--- src/rtl/arbitro_mux_2x4_rr.sv ---
// Round-robin arbiter that shares one 2:1 mux between requesters A and B.
// It registers the grant and drives S/E, and it caps each tenure at MAX_RAFAGA cycles.
module arbitro_mux_2x4_rr #(
  parameter int ANCHO      = 4,
  parameter int MAX_RAFAGA = 4
) (
  input  logic             clk,
  input  logic             reset,
  input  logic             req_a,
  input  logic             req_b,
  input  logic [ANCHO-1:0] A,
  input  logic [ANCHO-1:0] B,
  output logic             S,
  output logic             E,
  output logic             gnt_a,
  output logic             gnt_b,
  output logic [ANCHO-1:0] Y,
  output logic             Y_valid
);

  typedef enum logic [1:0] {IDLE, SRV_A, SRV_B} stateT;

  localparam logic [3:0] CNT_LAST = 4'(MAX_RAFAGA - 1);

  stateT      stateReg, stateNext;
  logic [3:0] cntReg, cntNext;
  logic       ultimoReg, ultimoNext;  // last served: 0 = A, 1 = B

  always_comb begin
    stateNext = stateReg;
    cntNext   = 4'd0;
    case (stateReg)
      IDLE: begin
        if (req_a && req_b)  stateNext = ultimoReg ? SRV_A : SRV_B;
        else if (req_a)      stateNext = SRV_A;
        else if (req_b)      stateNext = SRV_B;
        else                 stateNext = IDLE;
      end
      SRV_A: begin
        if (!req_a)                 stateNext = req_b ? SRV_B : IDLE;
        else if (cntReg == CNT_LAST) stateNext = req_b ? SRV_B : SRV_A;
        else begin
          stateNext = SRV_A;
          cntNext   = cntReg + 4'd1;
        end
      end
      SRV_B: begin
        if (!req_b)                 stateNext = req_a ? SRV_A : IDLE;
        else if (cntReg == CNT_LAST) stateNext = req_a ? SRV_A : SRV_B;
        else begin
          stateNext = SRV_B;
          cntNext   = cntReg + 4'd1;
        end
      end
      default: stateNext = IDLE;
    endcase
  end

  always_comb begin
    ultimoNext = ultimoReg;
    if (stateNext == SRV_A)      ultimoNext = 1'b0;
    else if (stateNext == SRV_B) ultimoNext = 1'b1;
  end

  // Mux controls are registered from the next state, so no req_* path reaches an output.
  always_ff @(posedge clk) begin
    if (reset) begin
      stateReg  <= IDLE;
      cntReg    <= 4'd0;
      ultimoReg <= 1'b1;
      S         <= 1'b0;
      E         <= 1'b1;
      gnt_a     <= 1'b0;
      gnt_b     <= 1'b0;
    end else begin
      stateReg  <= stateNext;
      cntReg    <= cntNext;
      ultimoReg <= ultimoNext;
      S         <= (stateNext == SRV_B);
      E         <= (stateNext == IDLE);
      gnt_a     <= (stateNext == SRV_A);
      gnt_b     <= (stateNext == SRV_B);
    end
  end

  genvar gi;
  generate
    for (gi = 0; gi < ANCHO; gi++) begin : genY
      assign Y[gi] = ~E & (S ? B[gi] : A[gi]);
    end
  endgenerate

  assign Y_valid = ~E;

endmodule
--- config.mk ---
export PLATFORM = asap7
export DESIGN_NAME = arbitro_mux_2x4_rr
export DESIGN_NICKNAME = d
export VERILOG_FILES = /design/src/rtl/arbitro_mux_2x4_rr.sv
export SDC_FILE = /design/constraint.sdc
export NUM_CORES = 1
export LEC_CHECK = 0
export BUFFER_PORTS_ARGS = -buffer_cell BUFx4_ASAP7_75t_R
export CAP_MARGIN = 40
export CELL_PAD_IN_SITES_DETAIL_PLACEMENT = 0
export CELL_PAD_IN_SITES_GLOBAL_PLACEMENT = 1
export CORE_MARGIN = 1
export CORE_UTILIZATION = 37
export CORNER = BC
export DETAILED_ROUTE_END_ITERATION = 8
export GPL_TIMING_DRIVEN = 0
export HOLD_SLACK_MARGIN = 3.0
export PLACE_DENSITY = 0.84
export SETUP_SLACK_MARGIN = 2.0
export SLEW_MARGIN = 25
export SYNTH_ARGS = -nofsm -noshare
export SYNTH_HDL_FRONTEND = slang
export SYNTH_SLANG_ARGS = --single-unit
--- constraint.sdc ---
# times in ps, capacitances in fF
create_clock -name clk -period 180 [get_ports clk]
set_input_delay 9 -clock clk [delete_from_list [all_inputs] [get_ports clk]]
set_output_delay 9 -clock clk [all_outputs]
set_load 2 [all_outputs]
# Word level (Yosys, flattened, before mapping)
# Index checks and enable logic that the tools add are counted.
# Widths: inputs -> output; s select.
[totals]
reg_bits = 10
latch_bits = 0
ramBits = 0
mem_bits_ro = 0
out_inout_bits = 9
word_cells = 43
mem_count = 0
[op_classes]
n_addsub = 1
n_mul = 0
div_mod_pow = 0
n_lt_le_gt_ge = 0
n_eq_ne = 5
shift = 0
n_mux = 22
n_bitwise = 5
reduce_logical = 4
[op_table]
columns = ["cell", "n"]
rows = [
  ["$mux 2", 10],
  ["$mux 4", 3],
  ["$pmux 4 s2", 1],
  ["$mux 1", 7],
  ["$pmux 2 s3", 1],
  ["$add 4x1->4 const B", 1],
  ["$and 1x1->1", 4],
  ["$eq 2x1->1 const B", 2],
  ["$eq 2x2->1 const B", 2],
  ["$eq 4x2->1 const B", 1],
  ["$logic_not 2->1", 2],
  ["$reduce_bool 2->1", 1],
  ["$logic_and 1x1->1", 1],
  ["$not 1->1", 1],
]

# Logic depth before layout (Yosys ltp)
[depth]
ltp_word = 7
ltp_mapped = 5
depth_no_buf = 4

# Worst setup path after synthesis
# Ideal clock, no wire load.
[synth_path]
kind = "register to register"
startpoint = "register cntReg[0]"
endpoint = "register ultimoReg"
setup_time_ps = 15.0
t_arrival_ps = 131.1
required_time_ps = 165.0
path_slack_ps = 33.9
path_stages_with_launch = 5
synth_period_minus_slack_ps = 146.1
path_cell_list = "DFFHQNx1 > NOR2x2 > AO211x2 > AND4x2 > OA22x2"
[synth_via]
elab_chain_cells = 6
elab_cells_between_ends = 10
classes_between = "3 x eq/ne; 6 x mux; 1 x reduce/logical"
[synth_lines]
columns = ["element", "line", "text"]
rows = [
  ["start: declaration", "26", "logic [3:0] cntReg, cntNext;"],
  ["start signal: assignment", "77", "cntReg <= cntNext;"],
  ["$eq 4x2->1 (*)", "41, 49", ""],
  ["$mux 2 (on tied branches)", "49, 41", ""],
  ["$mux 2 (on tied branches)", "48, 40", ""],
  ["$pmux 2 s3 (*)", "32", "case (stateReg)"],
  ["$eq 2x1->1 or $eq 2x2->1 (tied branches)", "61, 62", ""],
  ["$mux 1 or $reduce_bool 2->1 (tied branches)", "n/a", ""],
  ["end signal: assignment", "78", "ultimoReg <= ultimoNext;"],
  ["end: declaration", "27", "logic ultimoReg, ultimoNext;"],
]
# Mark *: on every way between the ends. The rest lies on a longest branch, timed or not.
# A chain may end at the register's enable or synchronous reset.

==> flow_summary_export.csv <==
group,metric,value,unit
status,outcome,"finished clean",
logic_synthesis,synth_top_flop_cell,"DFFHQNx1",
sta,fmax,6.11,GHz
setup_path,cp.depth,5,
floorplan,die_y,6.66,um
placed_design,dp_slack,28.0,ps
cts,cts_buffers,3,
grt,grt_pass1_wl,237,um
cts,clk_path_buf_depth,2,
finish,antenna_cells_inserted,0,
finish,final_util,0.565,
setup_path,reg2reg_depth,4,
finish,multi_input_area,4.93,um^2
sta,rsz0062_at_grt,"false",
floorplan,initial_core_util,0.404,
detailed_routing,vias,626,
floorplan,die_width,6.66,um
cts,cts-root-buf,"BUFx2",
power_and_ir_drop,powerDensity,17000,nW/um^2
cts,htree_levels,1,
floorplan,ios,21,
detailed_routing,wl_m2,61,um
setup_path,cpMostUsedCell,"AND2x2",
detailed_routing,antenna_violating_nets_post_route,0,
setup_path,cp.arrival,155,ps
setup_path,critPathRequiredTime,171,ps
grt,grt-ovfl-total,0,
sta,post-route-period-util,0.910,
logic_synthesis,synth_area_per_cell,0.125,um^2
power_and_ir_drop,ir_drop,4560,uV
setup_path,path_buf_inv,2,
grt,grt_usage,0.0446,
detailed_routing,drc,0,
grt,first_global_vias,557,
logic_synthesis,async_reset_ff_frac,0,
sta,slew_headroom,0.877,
sta,worst_slack,16.3,ps
setup_path,critPathSlowestCell,"DFFHQNx1",
setup_path,cp-start-kind,"flip-flop",
hold_path,min_path_type,"input port to flip-flop",
sta,drv_slew,0,
hold_path,whs_path_depth,3,
setup_path,cp-end-kind,"output pin",
cts,clock_latency,28,ps
setup_path,critPathTopFamily,"flip-flops",
logic_synthesis,syn_inst,64,
cts,cts.clk_slew.worst_paths,12,ps
sta,worst_slew_pin_slew,39.2,ps
sta,finClkSkew,1.43,ps
sta,fin_tns_setup,0,ps
finish,drive_above_1_share,0.609,
logic_synthesis,yosys_warnings,1,
cts,ctsResizeCount,0,
placed_design,place_hpwl,125,um
detailed_routing,drt-total-wl,146,um
sta,hold_viol_final,0,
setup_path,cp_max_fo,10,
placed_design,place.gp.congestion,0.479,
cts,postCtsSetupRepairBufs,0,
finish,fillers,108,
setup_path,critPathKind,"flip-flop to output pin",
finish,nets,101,
floorplan,die_area,44.3,um^2
detailed_routing,route.m4.wl,22,um
logic_synthesis,yosysUniqueCellTypes,28,
placed_design,port_buffers,20,
power_and_ir_drop,p_leak,7.23,nW
setup_path,critical-path-max-stage-delay,43,ps
finish,syn2layout_area_growth,39.8,%
setup_path,crit_chain,"BUFx6f > AND2x2 > AO21x1 > AND2x2 > BUFx4",
logic_synthesis,syn_nets,76,
sta,fin_crit,164,ps
job,maxCapViolCount,0,
grt,grt_max_degree,11,
logic_synthesis,syn_area,8.02,um^2
cts,cts_tree,"built",
logic_synthesis,ys_ff_latch,8,
logic_synthesis,ys_seq_area_frac,0.291,
sta,setup_violations,0,
detailed_routing,viasPerCell,5.26,
cts,cts_sinks,8,
detailed_routing,drtIter0Drc,6,
cts,cts_hold_buf,0,
detailed_routing,drtPass1Iterations,2,
detailed_routing,avgRoutedWirePerCell,1.23,um
floorplan,row_count,16,
detailed_routing,m3_length,58,um
floorplan,fp.coreArea,19.8,um^2
finish,register_area,2.33,um^2
power breakdown:
part / internal [mW] / total [mW] / switching, mW
sequential: 0.0728 / 0.0777 / 0.00494
clock: 0.0223 / 0.0450 / 0.0227
combinational: 0.0423 / 0.0680 / 0.0257
total: 0.137 / 0.191 / 0.0533
cell families after synthesis:
family,share of synthesized area
and+or+nand+nor,0.380
AOI/OAI and AO/OA,0.195
xor gates and xnor gates,0.0400
buffers and inverters,0.0945
DFF,0.291
synthesized netlist by cell type (2+ instances only):
master / count / area (um^2)
NOR2x1: 3 / 0.262
OR3x1: 2 / 0.175
DFFHQNx1: 8 / 2.33
AND3x1: 3 / 0.262
OA21x2: 3 / 0.306
AO21x1: 4 / 0.350
INVx1: 6 / 0.262
AND2x2: 12 / 1.05
BUFx6f: 2 / 0.292
NAND2x1: 2 / 0.175
AND4x2: 2 / 0.233
routing by layer:
metal	track usage	part of all wire
M7	0	0
M6	0	0
M5	0.0199	0.021
M4	0.0272	0.15
M3	0.0780	0.40
M2	0.0963	0.42
worst register-to-register path: cells and delay by family, from the launching register on:
family,cells,stage delay (ps)
flops,1,50
compound gates,2,43
simple gates,2,46
metrics by stage:
stage / hold slack (ps) / cell area (um^2) / instances / power (mW)
floorplan: 14.9 / 8.02 / 64 / 0.123
global placement: 34.2 / 11.0 / 116 / 0.148
detailed placement: 33.7 / 11.0 / 116 / 0.148
CTS: 3.09 / 11.2 / 119 / 0.192
global route: 3.01 / 11.2 / 119 / 0.198
finish: 3.37 / 11.2 / 119 / 0.191
placed cells by master, fill, tap and decap left out, types with 2 or more instances in the layout:
cell type	instances
AO21x1	4
BUFx6f	2
BUFx4	20
AND3x1	3
AND4x2	2
NAND2x1	2
AND2x2	12
INVx1	6
DFFHQNx1	8
BUFx2	4
NOR2x1	3
OA21x2	3
OR3x1	2
path summary, 6_finish.rpt:
check / start / to / slack, ps
max: gnt_b / Y[0] / 16
min: reset / gnt_b / 3
max reg2reg: cntReg[0] / ultimoReg / 33
min reg2reg: cntReg[0] / cntReg[0] / 56
final cells by class:
cell class,instances,area share
Inverter,8,0.0351
Sequential cell,8,0.208
Clock buffer,3,0.0195
Timing Repair Buffer,20,0.182
Tap cell,32,0.0832
Multi-Input combinational cell,45,0.440
Buffer,3,0.0325
state kept, by name (all words and copies together), names as in the netlist:
| register | flops |
|---|---|
| E | 1 |
| stateReg | 1 |
| gnt_b | 1 |
| ultimoReg | 1 |
| cntReg | 4 |
(Power assumes the default switching activity.)
